### src/rtl/miller_rx_pkg.sv
// Shared definitions for the modified-Miller receive frame controller:
// controller state encoding, timing constants and small helpers.
package miller_rx_pkg;

  // Clocks per 106 kb/s ETU at fc/4.
  localparam int CLK_PER_ETU = 32;
  // ETUs without a decoded bit, while receiving, before the frame is abandoned.
  localparam int TIMEOUT_ETU = 4;
  // Largest standard frame, in bytes.
  localparam int MAX_BYTES   = 64;

  // Controller states, IDLE=0 .. ERR=4.
  typedef enum logic [2:0] {
    ST_IDLE = 3'd0,
    ST_ARM  = 3'd1,
    ST_RX   = 3'd2,
    ST_DONE = 3'd3,
    ST_ERR  = 3'd4
  } state_t;

  // Width of the within-ETU clock counter.
  function automatic int etu_cnt_width(input int clk_per_etu);
    return (clk_per_etu > 1) ? $clog2(clk_per_etu) : 1;
  endfunction

  // A received character is 8 data bits plus odd parity, so the nine bits
  // must hold an odd number of ones.
  function automatic logic parity_bad(input logic [8:0] char_bits);
    return ~(^char_bits);
  endfunction

endpackage

### src/rtl/miller_rx_frame_ctrl_etu_timer.sv
// Bit-gap watchdog: counts clocks since the last restart, split into a
// within-ETU clock counter and an ETU counter. tc rises on the last clock of
// the TIMEOUT_ETU-th ETU and stays there until the next restart.
module etu_timer #(
  parameter int CLK_PER_ETU = miller_rx_pkg::CLK_PER_ETU,
  parameter int TIMEOUT_ETU = miller_rx_pkg::TIMEOUT_ETU
) (
  input  logic clk,
  input  logic rst,
  input  logic restart,
  output logic tc
);

  localparam int CW = miller_rx_pkg::etu_cnt_width(CLK_PER_ETU);
  localparam int EW = (TIMEOUT_ETU > 1) ? $clog2(TIMEOUT_ETU) : 1;

  localparam logic [CW-1:0] CLK_LAST = CW'(CLK_PER_ETU - 1);
  localparam logic [EW-1:0] ETU_LAST = EW'(TIMEOUT_ETU - 1);

  logic [CW-1:0] clk_cnt;
  logic [EW-1:0] etu_cnt;

  assign tc = (clk_cnt == CLK_LAST) && (etu_cnt == ETU_LAST);

  // Gap counter: cleared by restart, saturates at terminal count.
  // NOTE: registered state is written with non-blocking assignments only, so
  // every flop samples its inputs from before the clock edge.
  always_ff @(posedge clk or posedge rst) begin
    if (rst) begin
      clk_cnt <= '0;
      etu_cnt <= '0;
    end else if (restart) begin
      clk_cnt <= '0;
      etu_cnt <= '0;
    end else if (!tc) begin
      if (clk_cnt == CLK_LAST) begin
        clk_cnt <= '0;
        etu_cnt <= etu_cnt + 1'b1;
      end else begin
        clk_cnt <= clk_cnt + 1'b1;
      end
    end
  end

endmodule

### src/rtl/miller_rx_frame_ctrl.sv
// Sequencer for the modified-Miller receive chain. Arms the SoF detector,
// gates the Miller decoder, assembles decoded bits into bytes (8 data bits
// LSB first + odd parity), classifies each frame as short (7 bits),
// standard (N x 9 bits) or erroneous, and re-arms the chain afterwards.
module miller_rx_frame_ctrl #(
  parameter int CLK_PER_ETU = miller_rx_pkg::CLK_PER_ETU,
  parameter int TIMEOUT_ETU = miller_rx_pkg::TIMEOUT_ETU,
  parameter int MAX_BYTES   = miller_rx_pkg::MAX_BYTES,
  localparam int BYTE_W     = $clog2(MAX_BYTES + 1)
) (
  input  logic              in_clk,
  input  logic              in_rst,
  input  logic              in_rx_en,
  input  logic              in_sof,
  input  logic              in_bit_valid,
  input  logic              in_bit,
  input  logic              in_eof,
  output logic              out_sof_arm,
  output logic              out_dec_en,
  output logic              out_rearm,
  output logic [7:0]        out_byte,
  output logic              out_byte_valid,
  output logic              out_parity_err,
  output logic              out_short_frame,
  output logic              out_frame_done,
  output logic              out_frame_err,
  output logic [BYTE_W-1:0] out_byte_cnt
);

  import miller_rx_pkg::*;

  localparam logic [BYTE_W-1:0] BYTE_MAX = BYTE_W'(MAX_BYTES);

  state_t state, state_d;

  // Bit assembly: bits enter at [8] and walk down, so after nine bits the
  // first (LSB) data bit sits in [0] and the parity bit in [8].
  logic [8:0]        shreg, shreg_nxt;
  logic [3:0]        bit_cnt, bit_cnt_nxt;
  logic [BYTE_W-1:0] byte_cnt, byte_cnt_nxt;

  logic ninth_bit;
  logic overflow;
  logic eof_done;
  logic eof_short;
  logic timer_restart;
  logic timer_tc;
  logic timeout;
  logic rx_entry;

  // Next values of the registered outputs.
  logic       sof_arm_d;
  logic       dec_en_d;
  logic       rearm_d;
  logic [7:0] byte_d;
  logic       byte_valid_d;
  logic       parity_err_d;
  logic       short_d;
  logic       frame_done_d;
  logic       frame_err_d;

  // The gap timer runs only in RX and restarts on entry and on every bit.
  assign timer_restart = (state != ST_RX) || in_bit_valid;
  assign timeout       = timer_tc && !in_bit_valid;
  assign rx_entry      = (state == ST_ARM) && (state_d == ST_RX);

  etu_timer #(
    .CLK_PER_ETU (CLK_PER_ETU),
    .TIMEOUT_ETU (TIMEOUT_ETU)
  ) u_etu_timer (
    .clk     (in_clk),
    .rst     (in_rst),
    .restart (timer_restart),
    .tc      (timer_tc)
  );

  // Absorb a same-cycle decoded bit so that in_eof is judged on the counts
  // that include it.
  // NOTE: every signal written here gets a default first, so no path can
  // leave one unassigned and infer a latch.
  always_comb begin
    shreg_nxt    = shreg;
    bit_cnt_nxt  = bit_cnt;
    byte_cnt_nxt = byte_cnt;
    ninth_bit    = 1'b0;
    if ((state == ST_RX) && in_bit_valid) begin
      shreg_nxt = {in_bit, shreg[8:1]};
      if (bit_cnt == 4'd8) begin
        ninth_bit   = 1'b1;
        bit_cnt_nxt = '0;
        if (byte_cnt != BYTE_MAX) begin
          byte_cnt_nxt = byte_cnt + 1'b1;
        end
      end else begin
        bit_cnt_nxt = bit_cnt + 4'd1;
      end
    end
  end

  assign overflow  = ninth_bit && (byte_cnt == BYTE_MAX);
  assign eof_done  = (bit_cnt_nxt == 4'd0) && (byte_cnt_nxt != '0);
  assign eof_short = (bit_cnt_nxt == 4'd7) && (byte_cnt_nxt == '0);

  // State register.
  always_ff @(posedge in_clk or posedge in_rst) begin
    if (in_rst) begin
      state <= ST_IDLE;
    end else begin
      state <= state_d;
    end
  end

  // Next-state logic; dropping in_rx_en beats every frame event.
  always_comb begin
    state_d = state;
    unique case (state)
      ST_IDLE: begin
        if (in_rx_en) state_d = ST_ARM;
      end
      ST_ARM: begin
        if (!in_rx_en)   state_d = ST_IDLE;
        else if (in_sof) state_d = ST_RX;
      end
      ST_RX: begin
        if (!in_rx_en)     state_d = ST_IDLE;
        else if (overflow) state_d = ST_ERR;
        else if (in_eof)   state_d = (eof_done || eof_short) ? ST_DONE : ST_ERR;
        else if (timeout)  state_d = ST_ERR;
      end
      ST_DONE, ST_ERR: begin
        state_d = in_rx_en ? ST_ARM : ST_IDLE;
      end
      default: state_d = ST_IDLE;
    endcase
  end

  // Output decode: levels and strobes follow the state being entered, so the
  // registered copies line up with that state.
  always_comb begin
    sof_arm_d    = (state_d == ST_ARM);
    dec_en_d     = (state_d == ST_RX);
    frame_done_d = (state_d == ST_DONE);
    frame_err_d  = (state_d == ST_ERR);
    rearm_d      = (state_d == ST_DONE) || (state_d == ST_ERR) ||
                   ((state_d == ST_IDLE) && ((state == ST_ARM) || (state == ST_RX)));
    byte_d       = out_byte;
    byte_valid_d = 1'b0;
    parity_err_d = 1'b0;
    short_d      = 1'b0;
    if ((state == ST_RX) && in_rx_en) begin
      if (ninth_bit && !overflow) begin
        byte_d       = shreg_nxt[7:0];
        byte_valid_d = 1'b1;
        parity_err_d = parity_bad(shreg_nxt);
      end else if (in_eof && eof_short) begin
        // Seven bits entered at [8] and now occupy [8:2], first bit at [2].
        byte_d       = {1'b0, shreg_nxt[8:2]};
        byte_valid_d = 1'b1;
        short_d      = 1'b1;
      end
    end
  end

  // Bit/byte assembly registers; counters clear on entry to RX and the byte
  // count then holds through DONE/ERR until the next frame.
  always_ff @(posedge in_clk or posedge in_rst) begin
    if (in_rst) begin
      shreg    <= '0;
      bit_cnt  <= '0;
      byte_cnt <= '0;
    end else if (rx_entry) begin
      shreg    <= '0;
      bit_cnt  <= '0;
      byte_cnt <= '0;
    end else begin
      shreg    <= shreg_nxt;
      bit_cnt  <= bit_cnt_nxt;
      byte_cnt <= byte_cnt_nxt;
    end
  end

  assign out_byte_cnt = byte_cnt;

  // Output registers.
  always_ff @(posedge in_clk or posedge in_rst) begin
    if (in_rst) begin
      out_sof_arm     <= 1'b0;
      out_dec_en      <= 1'b0;
      out_rearm       <= 1'b0;
      out_byte        <= '0;
      out_byte_valid  <= 1'b0;
      out_parity_err  <= 1'b0;
      out_short_frame <= 1'b0;
      out_frame_done  <= 1'b0;
      out_frame_err   <= 1'b0;
    end else begin
      out_sof_arm     <= sof_arm_d;
      out_dec_en      <= dec_en_d;
      out_rearm       <= rearm_d;
      out_byte        <= byte_d;
      out_byte_valid  <= byte_valid_d;
      out_parity_err  <= parity_err_d;
      out_short_frame <= short_d;
      out_frame_done  <= frame_done_d;
      out_frame_err   <= frame_err_d;
    end
  end

endmodule
### config.mk
export PLATFORM = ihp-sg13g2
export DESIGN_NAME = miller_rx_frame_ctrl
export DESIGN_NICKNAME = d
export VERILOG_FILES = /design/src/rtl/miller_rx_pkg.sv /design/src/rtl/miller_rx_frame_ctrl_etu_timer.sv /design/src/rtl/miller_rx_frame_ctrl.sv
export SDC_FILE = /design/constraint.sdc
export NUM_CORES = 1
export LEC_CHECK = 0
export ABC_AREA = 0
export BUFFER_PORTS_ARGS = -buffer_cell sg13g2_buf_2
export CORE_MARGIN = 24
export CORE_UTILIZATION = 35
export DETAILED_ROUTE_END_ITERATION = 6
export PLACE_DENSITY_LB_ADDON = 0.05
export SYNTH_ARGS = -nofsm -noshare
export SYNTH_HDL_FRONTEND = slang
export SYNTH_SLANG_ARGS = --single-unit
### constraint.sdc
create_clock -name in_clk -period 1.85 [get_ports in_clk]
set_clock_uncertainty 0.15 [all_clocks]
set_input_delay 0.37 -clock in_clk [delete_from_list [all_inputs] [get_ports in_clk]]
set_output_delay 0.37 -clock in_clk [all_outputs]
set_load 0.02 [all_outputs]
After elaboration in Yosys (flattened, before gate mapping). Cells that the tools add are included.

Flip-flop bits (word level): 46. Logic and storage cells: 101.

Equality and inequality tests: 16. Add/sub/neg operators: 4. Reduce and logical (&&, ||, !) cells: 29. Bitwise operators: 1. Multiplexer cells: 36.

Operators with widths (number): two-way mux 7 bit (4); two-way mux 3 bit (8); two-way mux 9 bit (2); two-way mux 8 bit (2); two-way mux 5 bit (3); == test 3 x 2 -> 1 bit, second input constant (4); two-way mux 4 bit (3); one-hot mux 3 bit (4 select lines) (1); logical AND 1 bit (11); two-way mux 1 bit (10); XOR reduction 9 bit (1); adder 7 x 1 -> 7 bit, second input constant (1); == test 7 bit, second input constant (1); zero test 7 bit (1); != test 7 bit, second input constant (1); nonzero test 7 bit (1); == test 3 x 1 -> 1 bit, second input constant (2); == test 3 bit, second input constant (2); zero test 3 bit (2); two-way mux 2 bit (3); adder 5 x 1 -> 5 bit, second input constant (1); == test 5 bit, second input constant (1); logical OR 1 bit (5); adder 4 x 1 -> 4 bit, second input constant (1); 12 further kinds (15).

Logic depth before layout (Yosys ltp). Gate-level depths: netlist of the first run.

Depth after elaboration: 15. Gate-level depth with buffers: 8. Gate-level depth less buffers: 6.

Cells and area by module. From an unflattened synthesis of the first run, not the netlist that was laid out.

Cells, all modules: 241. Area total of the unflattened synthesis: 4182.2 um2.

By module, submodules not included: miller_rx_frame_ctrl (area an instance 3587.0 um2, instances 1, sequential area each 1861.6 um2, cells an instance 205); etu_timer (area an instance 595.1 um2, instances 1, sequential area each 342.9 um2, cells an instance 36).

Least setup slack after synthesis of the first run. Ideal clock, no wire load.

Kind: input port to flip-flop. From: input in_bit_valid. To: register out_byte[0]. Setup time: 0.122 ns. Setup slack: 0.078 ns. Arrival: 1.500 ns. Stages on the path: 6. Required time: 1.578 ns. Path through: nor2b_2 nand4_1 mux2_2 or3_2 a21oi_2 mux2_1.

Cells in the longest elaborated chain, start to end: 7. Elaborated cells on any way between the ends: 16. Classes of those cells: 1 x eq/ne; 6 x mux; 9 x reduce/logical.

Ends and longest elaborated chain: start, declared (RTL line miller_rx_frame_ctrl.sv:15) `input logic in_bit_valid,`; logical AND 1 bit (*) (RTL line miller_rx_frame_ctrl.sv:86) `if ((state == ST_RX) && in_bit_valid) begin`; two-way mux 4 bit, or another cell as far along (RTL line miller_rx_frame_ctrl.sv:86); == test 4 x 3 -> 1 bit, or another cell as far along (RTL line miller_rx_frame_ctrl.sv:102) `assign eof_short = (bit_cnt_nxt == 4'd7) && (byte_cnt_nxt == '0);`; logical AND 1 bit / zero test 1 bit (equally long branches) (RTL line miller_rx_frame_ctrl.sv:102, miller_rx_frame_ctrl.sv:151); logical AND 1 bit, on equally long branches (RTL line miller_rx_frame_ctrl.sv:155, miller_rx_frame_ctrl.sv:151); nonzero test 2 bit (no line); AND reduction 2 bit (no line); end signal, assigned (RTL line miller_rx_frame_ctrl.sv:200) `out_byte <= byte_d;`; end, declared (RTL line miller_rx_frame_ctrl.sv:21) `output logic [7:0] out_byte,`.

Every way passes the cells marked *; elsewhere a longest branch is shown, timed or not. The select of a mux whose other input is x is not followed. A chain may end at the register's enable or synchronous reset.

Worst setup path in the final report of the first run.
From: register byte_cnt[0] (netlist: out_byte_cnt[0]). To: register out_byte[1].

Cells in the longest elaborated chain, start to end: 9. Elaborated cells on any way between the ends: 15. Classes of those cells: 1 x add/sub; 2 x eq/ne; 4 x mux; 8 x reduce/logical.

Ends and longest elaborated chain: start, declared (RTL line miller_rx_frame_ctrl.sv:40) `logic [BYTE_W-1:0] byte_cnt, byte_cnt_nxt;`; start signal, assigned (RTL line miller_rx_frame_ctrl.sv:178) `byte_cnt <= byte_cnt_nxt;`; adder 7 x 1 -> 7 bit / != test 7 bit (equally long branches) (RTL line miller_rx_frame_ctrl.sv:92, miller_rx_frame_ctrl.sv:91); two-way mux 7 bit (RTL line miller_rx_frame_ctrl.sv:91) `if (byte_cnt != BYTE_MAX) begin`; two-way mux 7 bit (RTL line miller_rx_frame_ctrl.sv:88) `if (bit_cnt == 4'd8) begin`; two-way mux 7 bit (RTL line miller_rx_frame_ctrl.sv:86); zero test 7 bit (RTL line miller_rx_frame_ctrl.sv:102); logical AND 1 bit (RTL line miller_rx_frame_ctrl.sv:102); logical AND 1 bit (RTL line miller_rx_frame_ctrl.sv:155) `end else if (in_eof && eof_short) begin`; nonzero test 2 bit (no line); AND reduction 2 bit (no line).

Several ways; a longest one is shown, not always the timed one.

==> qor.yml, run 1 <==
die:
  fp.coreArea_um2: 11480
  fp-row-count: 28
  dieArea_um2: 24630
  die_y_um: 157.0
  start_util_pct: 36.19
  die_w_um: 157.0
  num_io_pins: 30
  nWellTaps: 0
clock_tree:
  ctsHoldBuffers: 0
  cts.repair.resized: 0
  cts_tree: "built"
  cts_made_buffers: 9
  cts_setup_buffers: 0
  clkLatencyLatePin_ns: 0.23
  cts.clk_slew.worst_paths_ns: 0.05
  cts_root_buffer: "buf_4"
  cts_sinks: 45
  htree_levels: 3
  ctsLongestPathBuffers: 2
synthesis:
  synth_warnings: 1
  synth_seq_area_share_pct: 53.06
  synth.avg_cell_area_um2: 17.68
  ys_ff_latch: 45
  yosysUniqueCellTypes: 30
  synth_cells: 235
  synth.net_count: 242
  synth_top_area_share_pct: 53.06
  netlist_area_um2: 4155
  yosysTopAreaCell: "dfrbpq_1"
  ys_top_cells_by_area: "dfrbpq_1 53%, mux2_1 7.0%, nand2_1 5.6%"
placement:
  post-place-cells: 283
  place_hpwl_mm: 5.743
  place_congestion: 0.4647
  port-buffer-count: 29
sta:
  post-route-period-util_pct: 90.20
  slew-limit-headroom_pct: 91.56
  drv_fanout: 0
  fin_setup_tns_ns: 0
  max_clock_freq_mhz: 599.2
  worst_pin_slew_ns: 0.2116
  rsz0062_at_grt: "no"
  hold_violations: 0
  fin_crit_ns: 1.669
  final_max_slew_viol_count: 0
  setup_viol: 0
pwr:
  ir_drop_mv: 3.171
  total_leakage_power_nw: 435.2
  power.density_cell_area_nw_per_um2: 397.6
route:
  routed_wl_mm: 7.442
  wl_per_cell_um: 25.23
  via_count: 1745
  drt_iter0_markers: 92
  drc: 0
  dr.pass1.iters: 4
  antenna_left: 0
  avgViaCountPerCell: 5.915
final_layout:
  antenna_cells: 0
  drive_gt1_share_pct: 16.95
  syn_to_final_growth_pct: 13.28
  final_common_cell: "dfrbpq_1"
  layout.nets: 301
  fin_cells: 295
  seqCellArea_um2: 2205
  num-fill-cells: 755
  multiInputGateArea_um2: 1863
  final_cell_mix: "45 x dfrbpq_1, 32 x nand2_1, 32 x buf_2"
critical_path:
  cp.depth: 7
  r2r-start: "out_byte_cnt[0]"
  cp.required_ns: 1.82
  path_delay_family: "simple AND/OR/NAND/NOR gates"
  reg2reg_to: "out_byte[1]"
  end_kind: "register"
  startpoint: "out_byte_cnt[0]"
  cp-endpoint: "out_byte[1]"
  cpPeakStageDelay_ns: 0.24
  r2r.worst_path.cells: 7
  worst_ep_arrival_time_ns: 1.64
  cp_max_fo: 8
  cp_slowest_cell: "dfrbpq_1"
  regToRegSetupSlack_ns: 0.18
  crit_buf_inv: 1
  cp_cell_sequence: "nor4_1 -> nand3b_1 -> mux2_2 -> or3_2 -> a21oi_2 -> buf_4 -> mux2_1"
  worstSetupPathType: "reg2reg"
  cp-start-kind: "register"
global_routing:
  grt_pass1_vias: 1905
  grt_pass1_wl_mm: 11.98
  grt.total_usage_pct: 4.471
  grt_overflow: 0
  grt_max_degree: 9
  grt_antenna_before_repair: 0
run_status:
  status: "finished clean"
flow_run:
  max_cap_violations: 0
min_path:
  min_path_type: "reg2reg"
area by class of cell:
class / count / share of cell area [%]
Clock inverter: 3 / 0.3470
Clock buffer: 9 / 2.776
Timing Repair Buffer: 54 / 9.869
Inverter: 5 / 0.5783
Sequential cell: 45 / 46.84
Multi-Input combinational cell: 179 / 39.59
metal layers:
| layer | track usage (%) | routed length, um |
|---|---|---|
| Metal2 | 10.42 | 3697 |
| Metal3 | 7.747 | 3693 |
| Metal4 | 0 | 51 |
| Metal5 | 0 | 0 |
through the flow:
| step | power [mW] | hold WS (ns) | worst slack [ns] | instance area, um^2 | utilization (%) |
|---|---|---|---|---|---|
| finish | 1.871 | 0.1564 | 0.1812 | 4707 | 40.99 |
| global route | 1.948 | 0.1622 | 0.01185 | 4707 | 40.99 |
| CTS | 1.890 | 0.1632 | 0.1495 | 4707 | 40.99 |
| detailed placement | 1.489 | 0.1486 | 0.01306 | 4560 | 39.71 |
| global placement | 1.491 | 0.1467 | 0.06426 | 4560 | 39.71 |
| floorplan | 1.457 | 0.1309 | 0.07794 | 4155 | - |
power by group:
part	switching, mW	internal [mW]
Sequential	0.00936	1.34
Clock	0.218	0.184
Combinational	0.0695	0.0504
worst min-delay path by stage:
stage / startpoint / endpoint / slack [ns] / cells past startpoint
after floorplan: shreg[0] / shreg[0] / 0.13 / 2
after global placement: shreg[0] / shreg[0] / 0.15 / 2
after detailed placement: shreg[0] / shreg[0] / 0.15 / 2
after CTS: shreg[0] / shreg[0] / 0.16 / 2
after global routing: in_rx_en / out_sof_arm / 0.16 / 2
final: shreg[0] / shreg[0] / 0.16 / 2
cells by family (layout without fill, tap and decap cells):
kind of cell	after synthesis	count (layout)	share of synthesized area (%)
simple gates	114	114	23.89
flops	45	45	53.06
compound gates	28	28	6.506
xor+xnor	20	20	6.987
mux	17	17	7.467
buf+inv	11	71	2.096
flip-flops by register name, indices dropped and copies added, names as in the netlist:
| signal | flops |
|---|---|
| out_dec_en | 1 |
| u_etu_timer.clk_cnt | 5 |
| out_frame_done | 1 |
| out_rearm | 1 |
| state | 3 |
| u_etu_timer.etu_cnt | 2 |
| out_sof_arm | 1 |
| out_parity_err | 1 |
| out_byte_cnt | 7 |
| shreg | 9 |
| out_byte | 8 |
| bit_cnt | 4 |
| out_short_frame | 1 |
| out_byte_valid | 1 |
worst register-to-register path: cells and delay by family, from the launching register on:
| kind | cells | stage delay (ns) |
|---|---|---|
| flops | 1 | 0.24 |
| buf+inv | 1 | 0.15 |
| mux | 2 | 0.34 |
| compound gates | 1 | 0.08 |
| simple gates | 3 | 0.59 |
Yosys cell counts, drive strengths merged:
cell type,n
nor4,2
xnor2,11
a21oi,16
or2,1
nand4,5
mux2,17
nand2,32
nand2b,8
nor2b,6
or3,1
nand3b,3
inv,5
a221oi,1
xor2,9
nor3,3
and3,2
dfrbpq,45
nand3,13
nor2,29
and2,6
a22oi,1
and4,3
a21o,1
o21ai,9
buf,6
(Power assumes the default switching activity.)
==> run 2, diff against run 1 <==
==> constraint.sdc (replaced) <==
create_clock -name in_clk -period 1.85 [get_ports in_clk]
set_clock_uncertainty 0.15 [all_clocks]
set_input_delay 0 -clock in_clk [delete_from_list [all_inputs] [get_ports in_clk]]
set_output_delay 0 -clock in_clk [all_outputs]
set_load 0.05 [all_outputs]
==> qor.yml, run 2 (synthesized netlist as in run 1, its figures left out) <==
run_status:
  status: "finished clean"
flow_run:
  max_cap_violations: 0  # unchanged
clock_tree:
  cts_sinks: 45  # unchanged
  cts_tree: "built"
  cts.clk_slew.worst_paths_ns: 0.05  # about the same
  htree_levels: 3  # unchanged
  ctsLongestPathBuffers: 2  # unchanged
  cts_made_buffers: 9  # unchanged
  clkLatencyLatePin_ns: 0.23  # about the same
  cts_root_buffer: "buf_4"
die:
  die_w_um: 157.0  # unchanged
  num_io_pins: 30  # unchanged
  dieArea_um2: 24630  # unchanged
  nWellTaps: 0  # unchanged
  start_util_pct: 36.19  # unchanged
  die_y_um: 157.0  # unchanged
  fp.coreArea_um2: 11480  # unchanged
  fp-row-count: 28  # unchanged
pwr:
  total_leakage_power_nw: 433.6  # -0.37%
  power.density_cell_area_nw_per_um2: 392.7  # -1.2%
  ir_drop_mv: 3.378  # +6.5%
route:
  drc: 0  # unchanged
  avgViaCountPerCell: 5.916  # about the same
  antenna_left: 0  # unchanged
  wl_per_cell_um: 25.30  # +0.28%
  routed_wl_mm: 7.539  # +1.3%
  wl_metal2_mm: 3.675  # -0.60%
  wl_metal4_um: 26  # -49%
  drt_iter0_markers: 75  # -18%
  via_count: 1763  # +1.0%
  dr.pass1.iters: 3  # -1
  route.metal3.wl_mm: 3.837  # +3.9%
critical_path:
  r2r.worst_path.cells: 7  # unchanged
  cp-start-kind: "register"
  cp.required_ns: 1.82  # about the same
  worst_ep_arrival_time_ns: 1.70  # +0.06 ns
  r2r-start: "out_byte_cnt[0]"
  worstSetupPathType: "reg2reg"
  cp_max_fo: 7  # -1
  end_kind: "register"
  regToRegSetupSlack_ns: 0.12  # -0.06 ns
  reg2reg_to: "state[1]"
global_routing:
  grt_pass1_vias: 1875  # -1.6%
  grt_max_degree: 9  # unchanged
  grt_util_metal4_pct: 0  # unchanged
  use_metal2_pct: 10.47  # +0.056 points
  grt_antenna_before_repair: 0  # unchanged
  grt_util_metal3_pct: 7.819  # +0.072 points
  grt_pass1_wl_mm: 11.95  # -0.23%
  grt_overflow: 0  # unchanged
  grt-busiest-layer: "Metal2"
  grt.total_usage_pct: 4.503  # +0.033 points
sta:
  hold_violations: 0  # unchanged
  rsz0062_at_grt: "no"
  slew-limit-headroom_pct: 90.29  # -1.3 points
  fin_setup_tns_ns: 0  # unchanged
  fin_crit_ns: 1.731  # +0.06236 ns
  drv_fanout: 0  # unchanged
  post-route-period-util_pct: 93.57  # +3.4 points
  final_max_slew_viol_count: 0  # unchanged
  worst_pin_slew_ns: 0.2435  # +0.03185 ns
  setup_viol: 0  # unchanged
  max_clock_freq_mhz: 577.7  # -3.6%
placement:
  place_congestion: 0.4655  # +0.17%
  place_hpwl_mm: 5.802  # +1.0%
  port-buffer-count: 29  # unchanged
final_layout:
  final_util_pct: 41.78  # +0.79 points
  final_cell_mix: "41 x dfrbpq_1, 32 x nand2_1, 31 x buf_2"
  antenna_cells: 0  # unchanged
  layout.nets: 304  # +1.0%
  drive_gt1_share_pct: 17.79  # +0.84 points
  largest_reg_flops: 9  # unchanged
  syn_to_final_growth_pct: 15.46
  final_common_cell: "dfrbpq_1"
  top_register: "shreg"
  num-fill-cells: 738  # -2.3%
min_path:
  min_path_type: "reg2reg"
  hold_path_depth: 2  # unchanged
  whs_endpoint: "shreg[0]"
  hold_path.startpoint: "shreg[0]"
## run 2: changes by cell type in the layout (fill, tap and decap cells not counted), moves of 2 or more
cell | previous run | this run
dfrbpq_1 | 45 | 41
buf_4 | 11 | 9
dlygate4sd3_1 | 0 | 7
dfrbpq_2 | 0 | 4
## run 2: timing repair
| item | 4_1_cts | 5_1_grt |
|---|---|---|
| endpoints found under the hold margin | 21 | 0 |
| resized for setup | 0 | 6 |
| setup buffers | 0 | 2 |
| setup endpoints to repair | 0 | 4 |
| hold buffers | 7 | 0 |
## run 2: layer usage
metal	part of all wire, %	up-vias
Metal5	0	-
Metal4	0.34	0
Metal3	51	8
Metal2	49	793
Metal1	-	962
## run 2: area by class of cell
| cell class | count | area (um^2) | area share (%) |
|---|---|---|---|
| sequential | 45 | 2212 | 46.10 |
| multi-input combinational | 179 | 1878 | 39.15 |
| timing repair buffer | 57 | 533.4 | 11.12 |
| clock buffer | 9 | 130.6 | 2.723 |
| inverter | 5 | 27.22 | 0.5673 |
| clock inverter | 3 | 16.33 | 0.3404 |
## run 2: worst max-delay path, cell delays in order (launching register included)
cell and delay, ns:
dfrbpq_2 0.23, and4_1 0.17, nand4_1 0.12, mux2_2 0.18, or3_2 0.23, and3_1 0.10, o21ai_1 0.07, dlygate4sd3_1 0.37
## run 2: report_power, final
group / switching (mW) / internal [mW]
clock network: 0.217 / 0.184
registers: 0.0115 / 1.34
logic: 0.0745 / 0.0559
## run 2: how the worst max path moves through the flow
stage,cells after the start,slack [ns],end,from
final,7,0.12,state[1],out_byte_cnt[0]
after global routing,7,0.004,state[1],out_byte_cnt[2]
after CTS,7,0.04,state[1],out_byte_cnt[0]
after detailed placement,6,0.15,out_byte[2],out_byte_cnt[0]
after global placement,8,0.18,out_byte[0],bit_cnt[2]
after floorplan,6,0.14,out_byte[0],out_byte_cnt[0]
## run 2: through the flow
| stage | area (um^2) | hold WS [ns] | setup slack [ns] | std cells | total power, mW |
|---|---|---|---|---|---|
| after floorplan | 4155 | -0.05387 | 0.1409 | 235 | 1.463 |
| after global placement | 4500 | 0.05821 | 0.1751 | 277 | 1.493 |
| after detailed placement | 4500 | 0.06296 | 0.1517 | 277 | 1.492 |
| after CTS | 4761 | 0.1623 | 0.04464 | 296 | 1.902 |
| after global routing | 4797 | 0.1860 | 0.003774 | 298 | 1.963 |
| final | 4797 | 0.1571 | 0.1189 | 298 | 1.884 |
==> run 3, diff against run 2 <==
--- a/config.mk
+++ b/config.mk
@@ -11,6 +11,7 @@
 export CORE_UTILIZATION = 35
 export DETAILED_ROUTE_END_ITERATION = 6
 export PLACE_DENSITY_LB_ADDON = 0.05
+export RECOVER_POWER = 50
 export SYNTH_ARGS = -nofsm -noshare
 export SYNTH_HDL_FRONTEND = slang
 export SYNTH_SLANG_ARGS = --single-unit
==> qor.yml, run 3 (synthesized netlist as in run 1, its figures left out) <==
clock_tree:
  cts_made_buffers: 9  # unchanged
  cts_tree: "built"
  cts_sinks: 45  # unchanged
  cts.clk_slew.worst_paths_ns: 0.04  # about the same
  cts_root_buffer: "buf_4"
  htree_levels: 3  # unchanged
  clkLatencyLatePin_ns: 0.23  # about the same
  ctsLongestPathBuffers: 2  # unchanged
pwr:
  clkPwrFrac_pct: 21.3  # about the same
  switchingPower_mw: 0.3027  # -0.26%
  p_sw_share_pct: 16.09  # -0.022 points
  total_leakage_power_nw: 434.3  # +0.16%
  power_frac_seq_pct: 71.8  # about the same
  pwr-share-comb_pct: 6.9  # about the same
  power.density_cell_area_nw_per_um2: 395.9  # +0.79%
  ir_drop_mv: 2.586  # -23%
  p_int_mw: 1.579  # about the same
final_layout:
  multiInputGateArea_um2: 1878  # unchanged
  final_common_cell: "buf_1"
  drive_gt1_share_pct: 9.732  # -8.1 points
  final_cell_mix: "43 x buf_1, 41 x dfrbpq_1, 32 x nand2_1"
  num-fill-cells: 740  # +0.27%
  layout.nets: 304  # unchanged
  syn_to_final_growth_pct: 14.41
  final_util_pct: 41.40  # -0.38 points
  fin_cells: 298  # unchanged
  antenna_cells: 0  # unchanged
  seqCellArea_um2: 2212  # unchanged
  top_register: "shreg"
  largest_reg_flops: 9  # unchanged
critical_path:
  worstSetupPathType: "reg2reg"
  cpPeakStageDelay_ns: 0.37  # about the same
  end_kind: "register"
  cp_slowest_cell: "dlygate4sd3_1"
  cp_cell_sequence: "nor2b_2 -> nand4_1 -> mux2_2 -> or3_2 -> and3_1 -> o21ai_1 -> dlygate4sd3_1"
  worst_ep_arrival_time_ns: 1.70  # about the same
  r2r-start: "state[0]"
  cp.depth: 7  # unchanged
  r2r.worst_path.cells: 7  # unchanged
  crit_buf_inv: 1  # unchanged
  path_delay_family: "simple AND/OR/NAND/NOR gates"
  startpoint: "state[0]"
  cp.required_ns: 1.82  # about the same
  cp-start-kind: "register"
  cp_max_fo: 8  # +1
sta:
  final_max_slew_viol_count: 0  # unchanged
  max_clock_freq_mhz: 577.7  # about the same
  timing.hold.ws_ns: 0.1594  # +0.002312 ns
  drv_fanout: 0  # unchanged
  setup_viol: 0  # unchanged
  worst_pin_slew_ns: 0.2428  # -0.0007131 ns
  fin_ws_ns: 0.1189  # -0.00001600 ns
  fin_setup_tns_ns: 0  # unchanged
  post-route-period-util_pct: 93.58  # about the same
  slew-limit-headroom_pct: 90.32  # about the same
  hold_violations: 0  # unchanged
  fin_crit_ns: 1.731  # +0.00001600 ns
  rsz0062_at_grt: "no"
placement:
  port-buffer-count: 29  # unchanged
  place_hpwl_mm: 5.802  # unchanged
  place_congestion: 0.4655  # unchanged
  post-place-cells: 277  # unchanged
  dp_worst_setup_slack_ns: 0.1517  # unchanged
global_routing:
  grt_overflow: 0  # unchanged
  grt_pass1_wl_mm: 11.95  # unchanged
  grt_antenna_before_repair: 0  # unchanged
  grt.total_usage_pct: 4.503  # unchanged
  grt_max_degree: 9  # unchanged
  grt_pass1_vias: 1875  # unchanged
route:
  wl_per_cell_um: 25.21  # -0.34%
  via_count: 1765  # +0.11%
  antenna_left: 0  # unchanged
  wl_metal2_mm: 3.648  # -0.73%
  wl_metal4_um: 26  # unchanged
  routed_wl_mm: 7.513  # -0.34%
  drc: 0  # unchanged
  avgViaCountPerCell: 5.923  # +0.11%
  drt_iter0_markers: 69  # -8.0%
  dr.pass1.iters: 4  # +1
  route.metal3.wl_mm: 3.837  # unchanged
die:
  fp.coreArea_um2: 11480  # unchanged
  nWellTaps: 0  # unchanged
  dieArea_um2: 24630  # unchanged
  fp-row-count: 28  # unchanged
  start_util_pct: 36.19  # unchanged
  die_w_um: 157.0  # unchanged
  num_io_pins: 30  # unchanged
  die_y_um: 157.0  # unchanged
flow_run:
  max_cap_violations: 0  # unchanged
min_path:
  min_path_type: "reg2reg"
  hold_path.startpoint: "shreg[0]"
  hold_path_depth: 2  # unchanged
run_status:
  status: "finished clean"
==> run 3: changes by cell type in the layout (fill, tap and decap cells not counted) <==
cell	previous run	this run
buf_1	19	43
buf_2	31	7
==> run 3: final timing paths <==
kind,end,slack (ns)
hold / removal,shreg[0],0.16
max in group asynchronous,shreg[8],0.71
setup / recovery,state[1],0.12
setup reg to reg,state[1],0.12
hold reg to reg,shreg[0],0.16
min in group asynchronous,out_byte_cnt[2],0.26
==> run 3: area by class of cell <==
type	count	share of cell area (%)
Multi-Input combinational cell	179	39.50
Inverter	5	0.5725
Timing Repair Buffer	57	10.31
Clock inverter	3	0.3435
Sequential cell	45	46.53
Clock buffer	9	2.748
==> run 3: through the flow <==
step	power [mW]	cell area [um^2]
floorplan	1.463	4155
global placement	1.493	4500
detailed placement	1.492	4500
CTS	1.902	4761
global route	1.961	4754
finish	1.882	4754
==> run 3: power by group through the flow <==
stage,Combinational (mW),Sequential [mW],Clock (mW)
floorplan,0.0842,1.38,0
global placement,0.125,1.37,0
detailed placement,0.123,1.37,0
CTS,0.132,1.35,0.419
global route,0.146,1.35,0.464
finish,0.129,1.35,0.401
==> run 3: repair_timing <==
action	CTS	global route
setup buffers	0	2
setup endpoints to repair	0	4
gates resized for setup	0	6
hold endpoints to repair	21	0
hold buffers	7	0
==> run 3: metal layers <==
layer   global-route usage (%)  share of wire (%)  up-vias
Metal1                       -                  -      961
Metal2                   10.47                 49      796
Metal3                   7.819                 51        8
Metal4                       0               0.35        0
Metal5                       0                  0        -
==> run 3: worst reg2reg max path, delay by kind of cell (launching register included) <==
| kind | cells | stage delay [ns] |
|---|---|---|
| and+or+nand+nor | 4 | 0.59 |
| buffers and inverters | 1 | 0.37 |
| AOI/OAI and AO/OA | 1 | 0.07 |
| muxes | 1 | 0.20 |
| DFF | 1 | 0.25 |
